This design was run with a modified .lib file in place of the original IHP SG13G2 PDK's. Gate delays, capacitances and power were changed (see the excerpt below), so these are not the results of the original IHP SG13G2. The PDK's .lef, .gds and wire RC files are unchanged.

## config.mk

```make
export PLATFORM = ihp-sg13g2
export DESIGN_NAME = i2c_reg_bridge
export DESIGN_NICKNAME = d
export VERILOG_FILES = /design/src/rtl/tcpc_pkg.sv /design/src/rtl/i2c_reg_bridge.sv
export SDC_FILE = /design/constraint.sdc
export NUM_CORES = 1
export LEC_CHECK = 0
export BUFFER_PORTS_ARGS = -buffer_cell sg13g2_buf_2
export CAP_MARGIN = 15
export CORE_AREA = 18 18 114 117
export CTS_CLUSTER_DIAMETER = 100
export DETAILED_ROUTE_END_ITERATION = 8
export DIE_AREA = 0 0 132 135
export GPL_TIMING_DRIVEN = 0
export LIB_FILES = /design/modified/sg13g2_stdcell_typ_1p20V_25C.lib
export PLACE_DENSITY = 0.79
export SLEW_MARGIN = 25
export SYNTH_ARGS = -nofsm -noshare
export SYNTH_HDL_FRONTEND = slang
export SYNTH_SLANG_ARGS = --single-unit
```

## constraint.sdc

```tcl
create_clock -name CLK -period 1.5 [get_ports CLK]
set_input_delay 0 -clock CLK [delete_from_list [all_inputs] [get_ports CLK]]
set_output_delay 0 -clock CLK [all_outputs]
set_load 0.01 [all_outputs]
```

## src/rtl/tcpc_pkg.sv

```systemverilog
// Shared types and constants for the tcpc I2C-to-register path.
package tcpc_pkg;

    localparam int TCPC_ADDR_W = 8;
    localparam int TCPC_DATA_W = 16;

    localparam logic [7:0] RD_ERR_BYTE = 8'hFF;

    typedef enum logic [2:0] {
        S_IDLE,
        S_WR_PTR,
        S_WR_DATA,
        S_WR_ACC,
        S_RD_WAIT,
        S_RD_ACC
    } state_t;

    // Where a transaction goes after a start/stop event (stop dominates).
    function automatic state_t event_state(input logic stop, input logic start,
                                           input logic rd, input state_t normal);
        if (stop)
            return S_IDLE;
        else if (start)
            return rd ? S_RD_WAIT : S_WR_PTR;
        else
            return normal;
    endfunction

endpackage

```

## src/rtl/i2c_reg_bridge.sv

```systemverilog
// Turns I2C start/stop/byte events into byte register accesses with an auto-incrementing pointer.
// Request one cycle after the byte event, done one cycle after ACK; BUSY stretches SCL meanwhile, timeout abandons.
module i2c_reg_bridge
    import tcpc_pkg::*;
#(
    parameter int ACK_TIMEOUT = 64
) (
    input  logic                   CLK,
    input  logic                   RESET_N,
    input  logic                   START,
    input  logic                   STOP,
    input  logic                   RD_MODE,
    input  logic                   RX_VALID,
    input  logic [7:0]             RX_BYTE,
    input  logic                   TX_REQ,
    output logic [7:0]             TX_BYTE,
    output logic                   TX_VALID,
    output logic                   BUSY,
    output logic                   ERR,
    output logic                   REQUEST,
    output logic                   RNW,
    output logic [TCPC_ADDR_W-1:0] ADDR,
    output logic [TCPC_DATA_W-1:0] WR_DATA,
    input  logic [TCPC_DATA_W-1:0] RD_DATA,
    input  logic                   ACK
);

    localparam int TO_W = $clog2(ACK_TIMEOUT + 1);

    state_t                   state, state_nxt;
    logic [TCPC_ADDR_W-1:0]   ptr, ptr_nxt;
    logic [TO_W-1:0]          to_cnt, to_nxt;
    logic                     pend_stop, pend_stop_nxt;
    logic                     pend_start, pend_start_nxt;
    logic                     pend_rd, pend_rd_nxt;

    logic [7:0]               tx_byte_nxt;
    logic                     tx_valid_nxt, busy_nxt, err_nxt, req_nxt, rnw_nxt;
    logic [TCPC_ADDR_W-1:0]   addr_nxt;
    logic [TCPC_DATA_W-1:0]   wr_data_nxt;

    logic                     in_acc, done, expire;

    // Only the low byte of read data is ever returned to the master.
    logic unused_rd_hi;
    assign unused_rd_hi = ^RD_DATA[TCPC_DATA_W-1:8];

    assign in_acc = (state == S_WR_ACC) || (state == S_RD_ACC);
    assign done   = in_acc && REQUEST && ACK;
    assign expire = in_acc && REQUEST && !ACK && (to_cnt == TO_W'(ACK_TIMEOUT - 1));

    always_comb begin
        state_nxt      = state;
        ptr_nxt        = ptr;
        to_nxt         = to_cnt;
        pend_stop_nxt  = pend_stop;
        pend_start_nxt = pend_start;
        pend_rd_nxt    = pend_rd;
        tx_byte_nxt    = TX_BYTE;
        tx_valid_nxt   = 1'b0;
        err_nxt        = 1'b0;
        busy_nxt       = BUSY;
        req_nxt        = REQUEST;
        rnw_nxt        = RNW;
        addr_nxt       = ADDR;
        wr_data_nxt    = WR_DATA;

        if (!in_acc) begin
            if (STOP) begin
                state_nxt = S_IDLE;
            end else if (START) begin
                state_nxt = RD_MODE ? S_RD_WAIT : S_WR_PTR;
            end else begin
                if (RX_VALID) begin
                    case (state)
                        S_WR_PTR: begin
                            ptr_nxt   = RX_BYTE;
                            state_nxt = S_WR_DATA;
                        end
                        S_WR_DATA: begin
                            req_nxt     = 1'b1;
                            busy_nxt    = 1'b1;
                            rnw_nxt     = 1'b0;
                            addr_nxt    = ptr;
                            wr_data_nxt = {8'h00, RX_BYTE};
                            to_nxt      = '0;
                            state_nxt   = S_WR_ACC;
                        end
                        default: err_nxt = 1'b1;
                    endcase
                end
                if (TX_REQ) begin
                    if (state == S_RD_WAIT) begin
                        req_nxt   = 1'b1;
                        busy_nxt  = 1'b1;
                        rnw_nxt   = 1'b1;
                        addr_nxt  = ptr;
                        to_nxt    = '0;
                        state_nxt = S_RD_ACC;
                    end else begin
                        err_nxt = 1'b1;
                    end
                end
            end
        end else begin
            if (STOP) begin
                pend_stop_nxt = 1'b1;
            end else if (START) begin
                pend_start_nxt = 1'b1;
                pend_rd_nxt    = RD_MODE;
            end
            if (RX_VALID || TX_REQ)
                err_nxt = 1'b1;

            if (done || expire) begin
                req_nxt  = 1'b0;
                busy_nxt = 1'b0;
                ptr_nxt  = ptr + 8'd1;
                if (expire)
                    err_nxt = 1'b1;
                if (state == S_RD_ACC) begin
                    tx_valid_nxt = 1'b1;
                    tx_byte_nxt  = done ? RD_DATA[7:0] : RD_ERR_BYTE;
                end
                // An event seen during the access replaces the normal return state.
                state_nxt = event_state(pend_stop_nxt, pend_start_nxt, pend_rd_nxt,
                                        (state == S_RD_ACC) ? S_RD_WAIT : S_WR_DATA);
                pend_stop_nxt  = 1'b0;
                pend_start_nxt = 1'b0;
                pend_rd_nxt    = 1'b0;
            end else begin
                to_nxt = to_cnt + TO_W'(1);
            end
        end
    end

    always_ff @(posedge CLK) begin
        if (!RESET_N) begin
            state      <= S_IDLE;
            ptr        <= '0;
            to_cnt     <= '0;
            pend_stop  <= 1'b0;
            pend_start <= 1'b0;
            pend_rd    <= 1'b0;
            TX_BYTE    <= '0;
            TX_VALID   <= 1'b0;
            BUSY       <= 1'b0;
            ERR        <= 1'b0;
            REQUEST    <= 1'b0;
            RNW        <= 1'b1;
            ADDR       <= '0;
            WR_DATA    <= '0;
        end else begin
            state      <= state_nxt;
            ptr        <= ptr_nxt;
            to_cnt     <= to_nxt;
            pend_stop  <= pend_stop_nxt;
            pend_start <= pend_start_nxt;
            pend_rd    <= pend_rd_nxt;
            TX_BYTE    <= tx_byte_nxt;
            TX_VALID   <= tx_valid_nxt;
            BUSY       <= busy_nxt;
            ERR        <= err_nxt;
            REQUEST    <= req_nxt;
            RNW        <= rnw_nxt;
            ADDR       <= addr_nxt;
            WR_DATA    <= wr_data_nxt;
        end
    end

endmodule

```

## ihp-sg13g2_excerpts/config.mk

```make
# Excerpt of ihp-sg13g2/config.mk
# The design's config.mk overrides what is set with ?=.
export DONT_USE_CELLS += \
sg13g2_lgcp_1 \
sg13g2_sighold \
sg13g2_slgcp_1 \
sg13g2_dfrbp_2
export MIN_ROUTING_LAYER    ?= Metal2
export MAX_ROUTING_LAYER    ?= Metal5
```

## ihp-sg13g2_excerpts/tech.lef

```lef
# Excerpt of ihp-sg13g2/lef/sg13g2_tech.lef
LAYER Metal1
  TYPE ROUTING ;
  DIRECTION HORIZONTAL ;
  PITCH 0.42 ;
  WIDTH 0.16 ;
END Metal1
LAYER Metal2
  TYPE ROUTING ;
  DIRECTION VERTICAL ;
  PITCH 0.48 ;
  WIDTH 0.20 ;
END Metal2
LAYER Metal3
  TYPE ROUTING ;
  DIRECTION HORIZONTAL ;
  PITCH 0.42 ;
  WIDTH 0.20 ;
END Metal3
LAYER Metal4
  TYPE ROUTING ;
  DIRECTION VERTICAL ;
  PITCH 0.48 ;
  WIDTH 0.20 ;
END Metal4
LAYER Metal5
  TYPE ROUTING ;
  DIRECTION HORIZONTAL ;
  PITCH 0.42 ;
  WIDTH 0.20 ;
END Metal5
# Excerpt of ihp-sg13g2/lef/sg13g2_stdcell.lef
SITE CoreSite
  CLASS CORE ;
  SIZE 0.48 BY 3.78 ;
END CoreSite
```

## ihp-sg13g2_excerpts/setRC.tcl

```tcl
# Excerpt of ihp-sg13g2/setRC.tcl
# kohm/um and pF/um, for estimates until the routed wires are extracted.
set_layer_rc -layer Metal2 -resistance 2.53519E-03 -capacitance 1.69121E-04
set_layer_rc -layer Metal3 -resistance 1.54329E-03 -capacitance 1.82832E-04
set_layer_rc -layer Metal4 -resistance 6.31424E-04 -capacitance 1.66454E-04
set_layer_rc -layer Metal5 -resistance 6.84051E-04 -capacitance 8.57431E-05
set_wire_rc -signal -resistance 2.07259E-03 -capacitance 1.73072E-04
set_wire_rc -clock -resistance 2.48603E-03 -capacitance 1.44812E-04
```

## ihp-sg13g2_excerpts/modified/cells.lib

```liberty
/* Modified .lib (not the original IHP SG13G2 values) */
/* Excerpt of the modified library that the flow read. It holds, for a selection of cell families,
   the type with the most instances after synthesis of the first run. It also covers part of the
   worst setup path after synthesis of the first run. Delay tables are given for some arcs of that
   path, cut to the rows and columns near its slews and loads. Of an arc's conditions, only those
   that set its delay on the path are kept. The other tables are samples, cut to their first index
   points. Everything else is left out. */
/* /design/modified/sg13g2_stdcell_typ_1p20V_25C.lib (modified) */
library (sg13g2_stdcell_typ_1p20V_25C) {
  delay_model : table_lookup;
  capacitive_load_unit (1,pf);
  leakage_power_unit : "1pW";
  time_unit : "1ns";
  voltage_unit : "1V";
  input_threshold_pct_fall : 50;
  input_threshold_pct_rise : 50;
  nom_voltage : 1.2;
  output_threshold_pct_fall : 50;
  output_threshold_pct_rise : 50;
  slew_lower_threshold_pct_fall : 20;
  slew_lower_threshold_pct_rise : 20;
  slew_upper_threshold_pct_fall : 80;
  slew_upper_threshold_pct_rise : 80;
  power_lut_template (POWER_7x7ds1) {
    variable_1 : input_transition_time;
    variable_2 : total_output_net_capacitance;
  }
  lu_table_template (TIMING_DELAY_7x7ds1) {
    variable_1 : input_net_transition;
    variable_2 : total_output_net_capacitance;
  }
  power_lut_template (passive_POWER_7x1ds1) {
    variable_1 : input_transition_time;
  }
  cell (sg13g2_a21o_1) {
    area : 12.7008;
    pin (X) {
      direction : "output";
      function : "((A1*A2)+B1)";
      timing () {
        related_pin : "B1";
        timing_sense : positive_unate;
        timing_type : combinational;
        when : "(A1 * !A2)";
        cell_rise (TIMING_DELAY_7x7ds1) {
          index_1 ("0.0186, 0.0966, 0.174");
          index_2 ("0.001, 0.0234, 0.039");
          values ( \
            "0.0613569, 0.138251, 0.188447", \
            "0.10086, 0.179565, 0.229917", \
            "0.125512, 0.206923, 0.257296" \
          );
        }
      }
    }
    pin (A1) {
      direction : "input";
      capacitance : 0.00211971;
    }
    pin (A2) {
      direction : "input";
      capacitance : 0.00218973;
    }
    pin (B1) {
      direction : "input";
      capacitance : 0.00205267;
    }
  }
  cell (sg13g2_a21oi_1) {
    area : 9.072;
    cell_leakage_power : 119.056;
    pin (Y) {
      direction : "output";
      function : "!((A1*A2)+B1)";
      internal_power () {
        related_pin : "B1";
        rise_power (POWER_7x7ds1) {
          index_1 ("0.0186, 0.0966, 0.174");
          index_2 ("0.001, 0.0234");
          values ( \
            "0.00127877, 0.00153391", \
            "0.00124488, 0.00139201", \
            "0.00133269, 0.00134835" \
          );
        }
      }
    }
    pin (A1) {
      direction : "input";
      capacitance : 0.00235086;
    }
    pin (A2) {
      direction : "input";
      capacitance : 0.0023786;
    }
    pin (B1) {
      direction : "input";
      capacitance : 0.00224507;
    }
  }
  cell (sg13g2_and3_1) {
    area : 12.7008;
    cell_leakage_power : 161.328;
    pin (X) {
      direction : "output";
      function : "(A*B*C)";
      timing () {
        related_pin : "A";
        timing_sense : positive_unate;
        timing_type : combinational;
        cell_rise (TIMING_DELAY_7x7ds1) {
          index_1 ("0.0186, 0.0966, 0.174");
          index_2 ("0.001, 0.0234, 0.039");
          values ( \
            "0.0719203, 0.132406, 0.167577", \
            "0.09736, 0.158254, 0.193655", \
            "0.115879, 0.178002, 0.21342" \
          );
        }
      }
    }
    pin (A) {
      direction : "input";
      capacitance : 0.00213;
    }
    pin (B) {
      direction : "input";
      capacitance : 0.0021121;
    }
    pin (C) {
      direction : "input";
      capacitance : 0.00211888;
    }
  }
  cell (sg13g2_buf_1) {
    area : 7.2576;
    cell_leakage_power : 109.214;
    pin (X) {
      direction : "output";
      function : "A";
    }
    pin (A) {
      direction : "input";
      capacitance : 0.00244446;
    }
  }
  cell (sg13g2_buf_4) {
    area : 14.5152;
    pin (X) {
      direction : "output";
      function : "A";
      timing () {
        related_pin : "A";
        timing_sense : positive_unate;
        timing_type : combinational;
        cell_fall (TIMING_DELAY_7x7ds1) {
          index_1 ("0.0186, 0.0966");
          index_2 ("0.001, 0.0936, 0.156");
          values ( \
            "0.0380912, 0.0772541, 0.098856", \
            "0.0609055, 0.100684, 0.122381" \
          );
        }
      }
    }
    pin (A) {
      direction : "input";
      capacitance : 0.00399832;
    }
  }
  cell (sg13g2_dfrbpq_1) {
    area : 48.9888;
    cell_leakage_power : 643.25;
    pin (Q) {
      direction : "output";
      function : "IQ";
      timing () {
        related_pin : "CLK";
        timing_sense : non_unate;
        timing_type : rising_edge;
        cell_rise (TIMING_DELAY_7x7ds1) {
          index_1 ("0.0186, 0.0966, 0.174");
          index_2 ("0.001, 0.0234");
          values ( \
            "0.135991, 0.192754", \
            "0.168678, 0.225941", \
            "0.19101, 0.248168" \
          );
        }
      }
    }
    pin (CLK) {
      direction : "input";
      capacitance : 0.00193878;
      internal_power () {
        rise_power (passive_POWER_7x1ds1) {
          index_1 ("0.0186, 0.0966");
          values ( \
            "0.00894791, 0.00863501" \
          );
        }
      }
    }
    pin (D) {
      direction : "input";
      capacitance : 0.000993734;
    }
    pin (RESET_B) {
      direction : "input";
      capacitance : 0.00356066;
    }
    ff (IQ,IQN) {
      clear : "RESET_B'";
      clocked_on : "CLK";
      next_state : "D";
    }
  }
  cell (sg13g2_inv_1) {
    area : 5.4432;
    cell_leakage_power : 40.9521;
    pin (Y) {
      direction : "output";
      function : "!(A)";
      timing () {
        related_pin : "A";
        timing_sense : negative_unate;
        timing_type : combinational;
        cell_rise (TIMING_DELAY_7x7ds1) {
          index_1 ("0.0186, 0.0966");
          index_2 ("0.001, 0.0234");
          values ( \
            "0.0185082, 0.0764072", \
            "0.0358501, 0.114641" \
          );
        }
      }
    }
    pin (A) {
      direction : "input";
      capacitance : 0.00260938;
    }
  }
  cell (sg13g2_mux2_1) {
    area : 18.144;
    cell_leakage_power : 216.778;
    pin (X) {
      direction : "output";
      function : "(!S*A0)+(S*A1)";
      timing () {
        related_pin : "A0";
        timing_sense : positive_unate;
        timing_type : combinational;
        cell_rise (TIMING_DELAY_7x7ds1) {
          index_1 ("0.0186, 0.0966");
          index_2 ("0.001, 0.0234");
          values ( \
            "0.0793178, 0.150218", \
            "0.114972, 0.186207" \
          );
        }
      }
    }
    pin (A0) {
      direction : "input";
      capacitance : 0.00208541;
    }
    pin (A1) {
      direction : "input";
      capacitance : 0.00216346;
    }
    pin (S) {
      direction : "input";
      capacitance : 0.00378773;
    }
  }
  cell (sg13g2_nand2_1) {
    area : 7.2576;
    cell_leakage_power : 91.8075;
    pin (Y) {
      direction : "output";
      function : "!(A*B)";
      internal_power () {
        related_pin : "B";
        rise_power (POWER_7x7ds1) {
          index_1 ("0.0186, 0.0966, 0.174");
          index_2 ("0.001, 0.0234, 0.039");
          values ( \
            "0.0015537, 0.00167122, 0.00165156", \
            "0.00143219, 0.00156279, 0.00156693", \
            "0.00152486, 0.00151367, 0.00154323" \
          );
        }
      }
    }
    pin (A) {
      direction : "input";
      capacitance : 0.00305909;
    }
    pin (B) {
      direction : "input";
      capacitance : 0.00315681;
    }
  }
  cell (sg13g2_nand3_1) {
    area : 9.072;
    pin (Y) {
      direction : "output";
      function : "!(A*B*C)";
      timing () {
        related_pin : "A";
        timing_sense : negative_unate;
        timing_type : combinational;
        cell_fall (TIMING_DELAY_7x7ds1) {
          index_1 ("0.0186, 0.0966, 0.174");
          index_2 ("0.001, 0.0234, 0.039");
          values ( \
            "0.0316293, 0.129775, 0.19678", \
            "0.0499828, 0.156298, 0.223685", \
            "0.0616559, 0.181677, 0.250397" \
          );
        }
      }
    }
    pin (A) {
      direction : "input";
      capacitance : 0.00305256;
    }
    pin (B) {
      direction : "input";
      capacitance : 0.00319006;
    }
    pin (C) {
      direction : "input";
      capacitance : 0.00315792;
    }
  }
  cell (sg13g2_nor2_1) {
    area : 7.2576;
    cell_leakage_power : 91.2159;
    pin (Y) {
      direction : "output";
      function : "!(A+B)";
    }
    pin (A) {
      direction : "input";
      capacitance : 0.00258458;
    }
    pin (B) {
      direction : "input";
      capacitance : 0.0024812;
    }
  }
  cell (sg13g2_nor4_2) {
    area : 21.7728;
    pin (Y) {
      direction : "output";
      function : "!(A+B+C+D)";
      timing () {
        related_pin : "A";
        timing_sense : negative_unate;
        timing_type : combinational;
        cell_rise (TIMING_DELAY_7x7ds1) {
          index_1 ("0.0186, 0.0966");
          index_2 ("0.001, 0.0468");
          values ( \
            "0.127885, 0.444031", \
            "0.157159, 0.473938" \
          );
        }
      }
    }
    pin (A) {
      direction : "input";
      capacitance : 0.00489505;
    }
    pin (B) {
      direction : "input";
      capacitance : 0.00485959;
    }
    pin (C) {
      direction : "input";
      capacitance : 0.00482125;
    }
    pin (D) {
      direction : "input";
      capacitance : 0.00470387;
    }
  }
  cell (sg13g2_o21ai_1) {
    area : 9.072;
    cell_leakage_power : 116.509;
    pin (Y) {
      direction : "output";
      function : "!((A1+A2)*B1)";
      timing () {
        related_pin : "A2";
        timing_sense : negative_unate;
        timing_type : combinational;
        cell_fall (TIMING_DELAY_7x7ds1) {
          index_1 ("0.0966, 0.174, 0.3294, 0.6408");
          index_2 ("0.001, 0.0234, 0.039");
          values ( \
            "0.0550577, 0.148492, 0.205706", \
            "0.0662387, 0.173934, 0.23386", \
            "0.0794656, 0.214904, 0.282045", \
            "0.0931964, 0.276699, 0.359123" \
          );
        }
      }
    }
    pin (A1) {
      direction : "input";
      capacitance : 0.00320297;
    }
    pin (A2) {
      direction : "input";
      capacitance : 0.00317357;
    }
    pin (B1) {
      direction : "input";
      capacitance : 0.00304915;
    }
  }
  cell (sg13g2_or4_1) {
    area : 14.5152;
    cell_leakage_power : 143.966;
    pin (X) {
      direction : "output";
      function : "(A+B+C+D)";
      timing () {
        related_pin : "A";
        timing_sense : positive_unate;
        timing_type : combinational;
        cell_rise (TIMING_DELAY_7x7ds1) {
          index_1 ("0.0186, 0.0966, 0.174");
          index_2 ("0.001, 0.0234");
          values ( \
            "0.041881, 0.0850584", \
            "0.0685906, 0.111673", \
            "0.0870474, 0.130896" \
          );
        }
      }
    }
    pin (A) {
      direction : "input";
      capacitance : 0.00256197;
    }
    pin (B) {
      direction : "input";
      capacitance : 0.00247218;
    }
    pin (C) {
      direction : "input";
      capacitance : 0.00243975;
    }
    pin (D) {
      direction : "input";
      capacitance : 0.00235847;
    }
  }
  cell (sg13g2_tiehi) {
    area : 7.2576;
    cell_leakage_power : 55.1628;
    pin (L_HI) {
      direction : "output";
      function : "1";
    }
  }
  cell (sg13g2_xnor2_1) {
    area : 14.5152;
    cell_leakage_power : 126.599;
    pin (Y) {
      direction : "output";
      function : "!(A^B)";
      timing () {
        related_pin : "A";
        timing_sense : non_unate;
        timing_type : combinational;
        cell_rise (TIMING_DELAY_7x7ds1) {
          index_1 ("0.0186, 0.0966, 0.174");
          index_2 ("0.001, 0.0234");
          values ( \
            "0.041885, 0.14354", \
            "0.0630921, 0.168309", \
            "0.0762663, 0.189703" \
          );
        }
      }
    }
    pin (A) {
      direction : "input";
      capacitance : 0.00567801;
    }
    pin (B) {
      direction : "input";
      capacitance : 0.00513919;
    }
  }
}
```

(results with the modified .lib)
# == Cells and area after synthesis of the first run, for the excerpt's cell types ==
# synth_cell_usage
cell,count,area_um2
dfrbpq_1,50,2449.4
a21oi_1,42,381.0
nand2_1,30,217.7
o21ai_1,24,217.7
buf_1,23,166.9
nor2_1,17,123.4
inv_1,14,76.2
nand3_1,12,108.9
or4_1,5,72.6
and3_1,5,63.5
xnor2_1,4,58.1
a21o_1,4,50.8
nor4_2,1,21.8
mux2_1,1,18.1
buf_4,1,14.5
tiehi,1,7.3
other types (17),88,908.8
total,322,4956.7

# == Slew, load and delay along the worst setup path after synthesis of the first run ==
# Ideal clock, no wire load.
# synth_launch
path_type,register to register
launch_clock_arrival_ns,0.0000
# synth_arcs
cell,arc,edges,input_slew_ns,fanout,output_load_pF,arc_delay_ns
dfrbpq_1,CLK to Q,rise to rise,0.0000,5,0.0171,0.1689
nand3_1,A to Y,rise to fall,0.0687,4,0.0129,0.0983
nor4_2,A to Y,fall to rise,0.0958,6,0.0191,0.2822
o21ai_1,A2 to Y,rise to fall,0.2538,1,0.0038,0.0884
buf_4,A to X,fall to fall,0.0547,9,0.0232,0.0581
a221oi_1,A1 to Y,fall to rise,0.0205,1,0.0021,0.1361
a21o_1,B1 to X,rise to rise,0.1122,1,0.0010,0.1058
# synth_path_end
t_arrival_ns,0.9379
required_time_ns,1.3979
slack_ns,0.4600

(results with the modified .lib)
==> results.json, run 1 <==
{
  "ant_nets": 0,
  "slew_headroom_pct": 86.1,
  "cts_tree": "built",
  "worstSkewPairLatency_ns": 0.14,
  "cp_cell_sequence": "nand3_1 > nor4_2 > o21ai_1 > buf_4 > buf_1 > a221oi_1 > a21o_1",
  "dr.pass1.iters": 4,
  "metal2_length_microns": 5180,
  "fin_crit_ns": 1.36,
  "crit_type": "register to register",
  "run_status": "finished clean",
  "critPathMaxFanout": 8,
  "place_hpwl_microns": 8070,
  "seq_area_sq_um": 2450,
  "initialDrtViolationCount": 251,
  "yosysMostFrequentCell": "dfrbpq_1",
  "end_kind": "register",
  "grt_pass1_vias": 2601,
  "p_per_area_nw_per_um2": 327,
  "gp_congestion": 0.480,
  "grt_use_total_pct": 8.03,
  "ios": 69,
  "clock-sinks": 50,
  "cts_root_buf": "buf_4",
  "worstSetupStartpointType": "register",
  "total_power_w": 0.00202,
  "min_path_cells": 3,
  "hold_viol_final": 0,
  "routedWlPerCell_microns": 21.6,
  "grt_overflow_total": 0,
  "cp_slowest_cell": "nor4_2",
  "num-fill-cells": 474,
  "fin_tns_setup_ns": 0,
  "ys_seq_elements": 50,
  "reg2reg_depth": 7,
  "area_delta_synth_final_pct": 24.4,
  "multi_input_area_sq_um": 2220,
  "synthTopCellsByCount": "50 x dfrbpq_1, 42 x a21oi_1, 30 x nand2_1",
  "numPortBuffers": 52,
  "clock_skew_ns": 0.00417,
  "drc": 0,
  "worstPathRequired_ns": 1.53,
  "leakage_nw": 200,
  "cts_buffer_depth": 2,
  "r2r_slack_ns": 0.14,
  "grt_pass1_wl_microns": 15800,
  "drv_fanout": 0,
  "initial_core_util_pct": 54.9,
  "cts_made_buffers": 9,
  "synthCells": 322,
  "max_freq_mhz": 738,
  "yosysUniqueCellTypes": 33,
  "yosysWarnings": 1,
  "h-tree-depth": 3,
  "hp-class": "primary input to register",
  "drive_above_1_share_pct": 14.7,
  "maxCapViolations": 0,
  "wl_metal4_microns": 451,
  "totalWireLength_microns": 10000,
  "viasPerCell": 5.55,
  "grt_max_degree": 9,
  "ys_seq_area_share_pct": 49.4,
  "tightest_slew_ns": 0.349,
  "cts.reportedPaths.clkPinSlew_ns": 0.03,
  "syn_area_sq_um": 4960,
  "num_antenna_cells": 0,
  "final_nets": 492,
  "critPathMaxStageDelay_ns": 0.36,
  "fin_crit_sh_pct": 90.4,
  "vdd_drop_max_mv": 3.99,
  "rsz0062_at_grt": "false",
  "dieWidth_microns": 132,
  "yosysTopAreaCellShare_pct": 49.4,
  "postCtsSetupRepairBufs": 0,
  "die-area_sq_um": 17800,
  "vias": 2574,
  "dieHeight_microns": 135,
  "synth.largest_area_cell": "dfrbpq_1",
  "coreArea_sq_um": 9030,
  "setup_violations": 0,
  "slew_violations": 0,
  "std_cell_rows": 25,
  "top_layer": "Metal4",
  "synth_area_leaders": "dfrbpq_1 49%, a21oi_1 7.7%, nand2b_1 4.9%",
  "arrival_ns": 1.39,
  "wl_metal3_microns": 4400,
  "avgSynthCellArea_sq_um": 15.4,
  "antenna_found_initial": 0,
  "taps": 0,
  "synthFlopType": "dfrbpq_1"
}
[path summary, 6_finish.rpt]
kind | to | startpoint
worst min register to register | TX_BYTE[1] | TX_BYTE[1]
worst max-delay path | ptr[7] | to_cnt[0]
worst min-delay path | WR_DATA[5] | RX_BYTE[5]
worst max register to register | ptr[7] | to_cnt[0]
[power breakdown]
group          internal (W)  total (W)  switching (W)
sequential          0.00147    0.00147     0.00000199
clock              0.000184   0.000446       0.000261
combinational     0.0000319   0.000104      0.0000724
total               0.00168    0.00202       0.000336
[worst max-delay path: cells and delay by family (launching register included)]
kind            cells  cell delay [ns]
buf+inv             2             0.15
compound gates      3             0.41
simple gates        2             0.49
flops               1             0.20
[state kept, by name, indices dropped and copies added, names as in the netlist, 3 cells and up]
name,count
state,3
TX_BYTE,8
WR_DATA,8
ADDR,8
ptr,8
to_cnt,7
[repair_timing]
| action | CTS | global route |
|---|---|---|
| hold endpoints to repair | 1 | 1 |
| hold buffers | 1 | 1 |
| gates resized for setup | 0 | 0 |
[through the flow]
step                      area (sq um)  util (%)  setup slack [ns]  cells  hold slack, ns
after global placement            5840      64.6             0.302    430           0.138
after CTS                         6150      68.1             0.163    463        0.000851
final                             6170      68.3             0.144    464          0.0104
after global routing              6170      68.3           0.00662    464        0.000418
after detailed placement          5960      66.0             0.169    447           0.143
after floorplan                   5360         -             0.460    378          0.0785
[area by class of cell]
cell class	count	share of cell area, %
plain buffers	26	3.24
tie cells	58	6.83
repair buffers	71	10.2
inverters	14	1.24
clock buffers	15	2.83
multi-input cells	230	36.0
flip-flops and latches	50	39.7
[kinds of logic (layout without fill, tap and decap cells)]
kind of cell	Yosys count	after routing	share of synthesized area, %
simple gates	140	140	26.1
compound gates	83	83	16.5
mux	1	1	0.366
other cells	2	58	0.293
xor+xnor	6	6	1.76
flops	50	50	49.4
buf+inv	40	126	5.56
[cell usage in the layout, fill, tap and decap left out, types with 2 or more instances in the layout]
cell type / n
a22oi_1: 6
nor3_1: 10
a21o_1: 4
xor2_1: 2
tielo: 8
a21oi_1: 42
dlygate4sd3_1: 2
nand3_1: 12
or2_1: 2
and2_1: 4
and4_1: 2
dfrbpq_1: 50
nand4_1: 5
buf_2: 54
a221oi_1: 6
nor2b_1: 8
buf_1: 46
nand2b_1: 27
nor2_2: 2
nor2_1: 17
nand2_1: 30
or4_1: 5
inv_1: 14
and3_1: 5
o21ai_1: 24
tiehi: 50
nor4_1: 4
nand3b_1: 5
buf_4: 10
xnor2_1: 4
[metal layers]
metal | vias up | GRT usage [%]
Metal1 | 1379 | -
Metal2 | 1121 | 21.3
Metal3 | 74 | 11.9
Metal4 | 0 | 0.355
Metal5 | - | 0
(Power assumes the default switching activity.)
==> run 2: changes to the inputs <==
CTS_BUF_LIST = sg13g2_buf_4 sg13g2_buf_8 sg13g2_buf_16   (was unset)
(results with the modified .lib)
==> results.json, run 2 (synthesis gave the netlist of run 1 again) <==
{
  "clock-sinks": 50,
  "dr.pass1.iters": 4,
  "setup_violations": 0,
  "path_buf_inv": 2,
  "num_antenna_cells": 0,
  "gp_congestion": 0.480,
  "numPortBuffers": 52,
  "run_status": "finished clean",
  "hold_viol_final": 0,
  "initial_core_util_pct": 54.9,
  "fin_cells": 464,
  "grt_pass1_wl_microns": 15800,
  "wl_metal3_microns": 4350,
  "metal2_length_microns": 5180,
  "arrival_ns": 1.39,
  "reg2reg_from": "to_cnt[0]",
  "dieHeight_microns": 135,
  "max_freq_mhz": 735,
  "cts_root_buf": "buf_4",
  "cts_made_buffers": 9,
  "h-tree-depth": 3,
  "area_delta_synth_final_pct": 24.2,
  "rsz0062_at_grt": "false",
  "std_cell_rows": 25,
  "cts_resized": 0,
  "totalWireLength_microns": 10000,
  "slew_violations": 0,
  "routedWlPerCell_microns": 21.6,
  "worstSetupStartpointType": "register",
  "coreArea_sq_um": 9030,
  "initialDrtViolationCount": 229,
  "worstSkewPairLatency_ns": 0.13,
  "setup_slack_ns": 0.139,
  "leakage_nw": 201,
  "grt_overflow_total": 0,
  "critPathMaxFanout": 8,
  "vdd_drop_max_mv": 3.98,
  "end_kind": "register",
  "cts.reportedPaths.clkPinSlew_ns": 0.03,
  "cts_tree": "built",
  "p_per_area_nw_per_um2": 323,
  "ios": 69,
  "crit_type": "register to register",
  "dieWidth_microns": 132,
  "wl_metal4_microns": 463,
  "place_ws_ns": 0.169,
  "drv_fanout": 0,
  "critPathLaunch": "to_cnt[0]",
  "final_cell_mix": "54 x buf_2, 50 x dfrbpq_1, 50 x tiehi",
  "grt_pass1_vias": 2598,
  "fin_crit_ns": 1.36,
  "layout_commonest_cell": "buf_2",
  "clock_skew_ns": 0.00352,
  "ant_nets": 0,
  "final_util_pct": 68.2,
  "grt_use_total_pct": 8.02,
  "top_layer": "Metal5",
  "critPathTopFamily": "simple AND/OR/NAND/NOR gates",
  "hp-class": "primary input to register",
  "cp_slowest_cell": "nor4_2",
  "maxCapViolations": 0,
  "fin_tns_setup_ns": 0,
  "fin_crit_sh_pct": 90.7,
  "drc": 0,
  "die-area_sq_um": 17800,
  "vias": 2565,
  "min_from": "RX_BYTE[5]",
  "drive_above_1_share_pct": 14.7,
  "antenna_found_initial": 0,
  "taps": 0,
  "final_nets": 492,
  "grt_max_degree": 9,
  "cp_cell_sequence": "nand3_1 > nor4_2 > o21ai_1 > buf_4 > buf_1 > a221oi_1 > a21o_1",
  "place_hpwl_microns": 8070,
  "worstPathRequired_ns": 1.53,
  "viasPerCell": 5.53,
  "total_power_w": 0.00199,
  "cts_buffer_depth": 2,
  "dp.cells": 447,
  "critPathMaxStageDelay_ns": 0.37,
  "slew_headroom_pct": 85.8,
  "tightest_slew_ns": 0.356
}
[run 2: cell types whose count changed in the layout (fill, tap and decap cells not counted)]
| cell | before | now |
|---|---|---|
| buf_1 | 46 | 40 |
| inv_1 | 14 | 20 |
[run 2: path summary, 6_finish.rpt]
| kind | to | slack [ns] | cells after the start |
|---|---|---|---|
| worst min register to register | TX_BYTE[5] | 0.25 | 2 |
| worst max-delay path | ptr[7] | 0.14 | 7 |
| worst max register to register | ptr[7] | 0.14 | 7 |
| worst min-delay path | WR_DATA[5] | 0.01 | 3 |
[run 2: repair_timing]
item	in CTS	in global routing
setup buffers	0	0
endpoints found under the hold margin	1	1
hold buffers	1	1
[run 2: report_power, final]
part | switching, W | total [W] | internal, W
logic | 0.0000723 | 0.000104 | 0.0000319
clock network | 0.000257 | 0.000418 | 0.000161
registers | 0.00000198 | 0.00147 | 0.00147
total | 0.000332 | 0.00199 | 0.00166
[run 2: through the flow]
| step | instance area [sq um] | hold slack (ns) |
|---|---|---|
| global route | 6150 | 0.000101 |
| CTS | 6140 | 0.000828 |
| global placement | 5840 | 0.138 |
| finish | 6150 | 0.0119 |
| floorplan | 5360 | 0.0785 |
| detailed placement | 5960 | 0.143 |
[run 2: tightest hold or removal path: cells and delay by family]
family / cells / cell delay, ns
AOI/OAI and AO/OA: 1 / 0.05
buffers and inverters: 1 / 0.04
and+or+nand+nor: 1 / 0.02
[run 2: cell type report]
cell class | instances | area [sq um]
fillers | 473 | 2870
flip-flops and latches | 50 | 2450
multi-input cells | 230 | 2220
repair buffers | 71 | 628
tie cells | 58 | 421
plain buffers | 26 | 200
clock buffers | 9 | 131
inverters | 14 | 76.2
clock inverters | 6 | 32.7
[run 2: layer usage]
layer | vias up | global-route usage [%]
Metal1 | 1379 | -
Metal2 | 1117 | 21.3
Metal3 | 67 | 11.9
Metal4 | 2 | 0.355
Metal5 | - | 0
==> run 3: changes to the inputs <==
CTS_BUF_LIST = sg13g2_buf_8   (was sg13g2_buf_4 sg13g2_buf_8 sg13g2_buf_16)
SLEW_MARGIN = unset   (was 25)
(results with the modified .lib)
==> results.json, run 3 (synthesis gave the netlist of run 1 again) <==
{
  "h-tree-depth": 3,
  "num_antenna_cells": 0,
  "area_delta_synth_final_pct": 25.1,
  "final_nets": 490,
  "gp_congestion": 0.480,
  "clock_skew_ns": 0.00233,
  "critPathMaxFanout": 8,
  "dr.pass1.iters": 4,
  "antenna_found_initial": 0,
  "grt_use_total_pct": 8.03,
  "cts_buffer_depth": 2,
  "max_freq_mhz": 741,
  "taps": 0,
  "hold_viol_final": 0,
  "wl_metal3_microns": 4340,
  "totalWireLength_microns": 10100,
  "hp-class": "primary input to register",
  "drc": 0,
  "routedWlPerCell_microns": 21.8,
  "num-fill-cells": 472,
  "cts_tree": "built",
  "rsz0062_at_grt": "false",
  "sw_frac_of_total_pct": 17.0,
  "fin_crit_sh_pct": 90.0,
  "min_from": "RD_MODE",
  "seq_area_sq_um": 2450,
  "grt_pass1_vias": 2597,
  "metal2_usage_pct": 21.5,
  "place_hpwl_microns": 8070,
  "fin_crit_ns": 1.35,
  "worstPathRequired_ns": 1.47,
  "layout_commonest_cell": "buf_2",
  "p_comb_share_pct": 4.7,
  "leakage_nw": 200,
  "std_cell_rows": 25,
  "final_cell_mix": "54 x buf_2, 50 x dfrbpq_1, 50 x tiehi",
  "end_kind": "register",
  "fin_tns_setup_ns": 0,
  "metal3_usage_pct": 11.9,
  "die-area_sq_um": 17800,
  "hold_buffers": 0,
  "cts_made_buffers": 9,
  "ant_nets": 0,
  "vias": 2548,
  "ios": 69,
  "worstSkewPairLatency_ns": 0.10,
  "cts_resized": 0,
  "seqPwrFrac_pct": 67.3,
  "drive_above_1_share_pct": 14.7,
  "cts_root_buf": "buf_8",
  "dieWidth_microns": 132,
  "multi_input_area_sq_um": 2220,
  "reg2reg_from": "state[1]",
  "worst_hold_slack_ns": 0.0394,
  "initialDrtViolationCount": 195,
  "intPower_w": 0.00181,
  "numPortBuffers": 52,
  "p_per_area_nw_per_um2": 352,
  "busiest_layer": "Metal2",
  "tightest_slew_ns": 0.342,
  "slew_headroom_pct": 86.4,
  "viasPerCell": 5.52,
  "min_path_cells": 3,
  "metal2_length_microns": 5300,
  "vdd_drop_max_mv": 3.98,
  "worstSetupStartpointType": "register",
  "maxCapViolations": 0,
  "critPathLaunch": "state[1]",
  "run_status": "finished clean",
  "setup_violations": 0,
  "arrival_ns": 1.32,
  "grt_max_degree": 9,
  "wl_metal4_microns": 412,
  "metal4_usage_pct": 0.191,
  "clkPwrFrac_pct": 28.0,
  "initial_core_util_pct": 54.9,
  "drv_fanout": 0,
  "postCtsSetupRepairBufs": 0,
  "dieHeight_microns": 135,
  "slew_violations": 0,
  "power.switching_w": 0.000372,
  "grt_overflow_total": 0,
  "coreArea_sq_um": 9030,
  "clock-sinks": 50,
  "crit_type": "register to register",
  "cts.reportedPaths.clkPinSlew_ns": 0.02,
  "reg2reg_depth": 10,
  "grt_pass1_wl_microns": 15900
}
## run 3: cell types whose count changed in the layout (fill, tap and decap cells not counted), sizes merged
cell,before,now
dlygate4sd3,2,0
## run 3: power by group through the flow
| stage | clock (W) | sequential (W) | combinational, W |
|---|---|---|---|
| CTS | 0.000628 | 0.00147 | 0.0000977 |
| global placement | 0 | 0.00148 | 0.0000913 |
| finish | 0.000611 | 0.00147 | 0.000103 |
| floorplan | 0 | 0.00148 | 0.0000544 |
| detailed placement | 0 | 0.00148 | 0.0000972 |
| global route | 0.000680 | 0.00147 | 0.000117 |
## run 3: final timing paths
path,endpoint,slack (ns)
setup / recovery,ptr[0],0.15
hold / removal,pend_rd,0.04
setup reg to reg,ptr[0],0.15
hold reg to reg,TX_BYTE[1],0.25
## run 3: final cells by class
type	instances	share of cell area, %
multi-input combinational	230	35.7
tie	58	6.79
inverter	14	1.23
clock inverter	6	0.526
timing repair buffer	69	9.59
clock buffer	9	3.42
buffer	26	3.22
sequential	50	39.5
## run 3: metrics by stage
stage	utilization, %	power (W)	std cells	setup slack [ns]	cell area, sq um
finish	68.7	0.00219	462	0.150	6200
global route	68.7	0.00227	462	0.0106	6200
CTS	68.7	0.00220	462	0.167	6200
detailed placement	66.0	0.00158	447	0.169	5960
global placement	64.6	0.00157	430	0.302	5840
floorplan	-	0.00153	378	0.460	5360
## run 3: worst max-delay path: stages (launching register included)
cell	delay (ns)
dfrbpq_1	0.14
buf_2	0.04
buf_1	0.10
xnor2_1	0.23
nor2_2	0.10
buf_1	0.10
o21ai_1	0.05
buf_4	0.07
buf_1	0.11
a22oi_1	0.09
a221oi_1	0.18
## run 3: layer usage
metal,part of all wire [%],vias to the layer above
Metal5,0,-
Metal4,4.1,0
Metal3,43,64
Metal2,53,1106
Metal1,-,1378
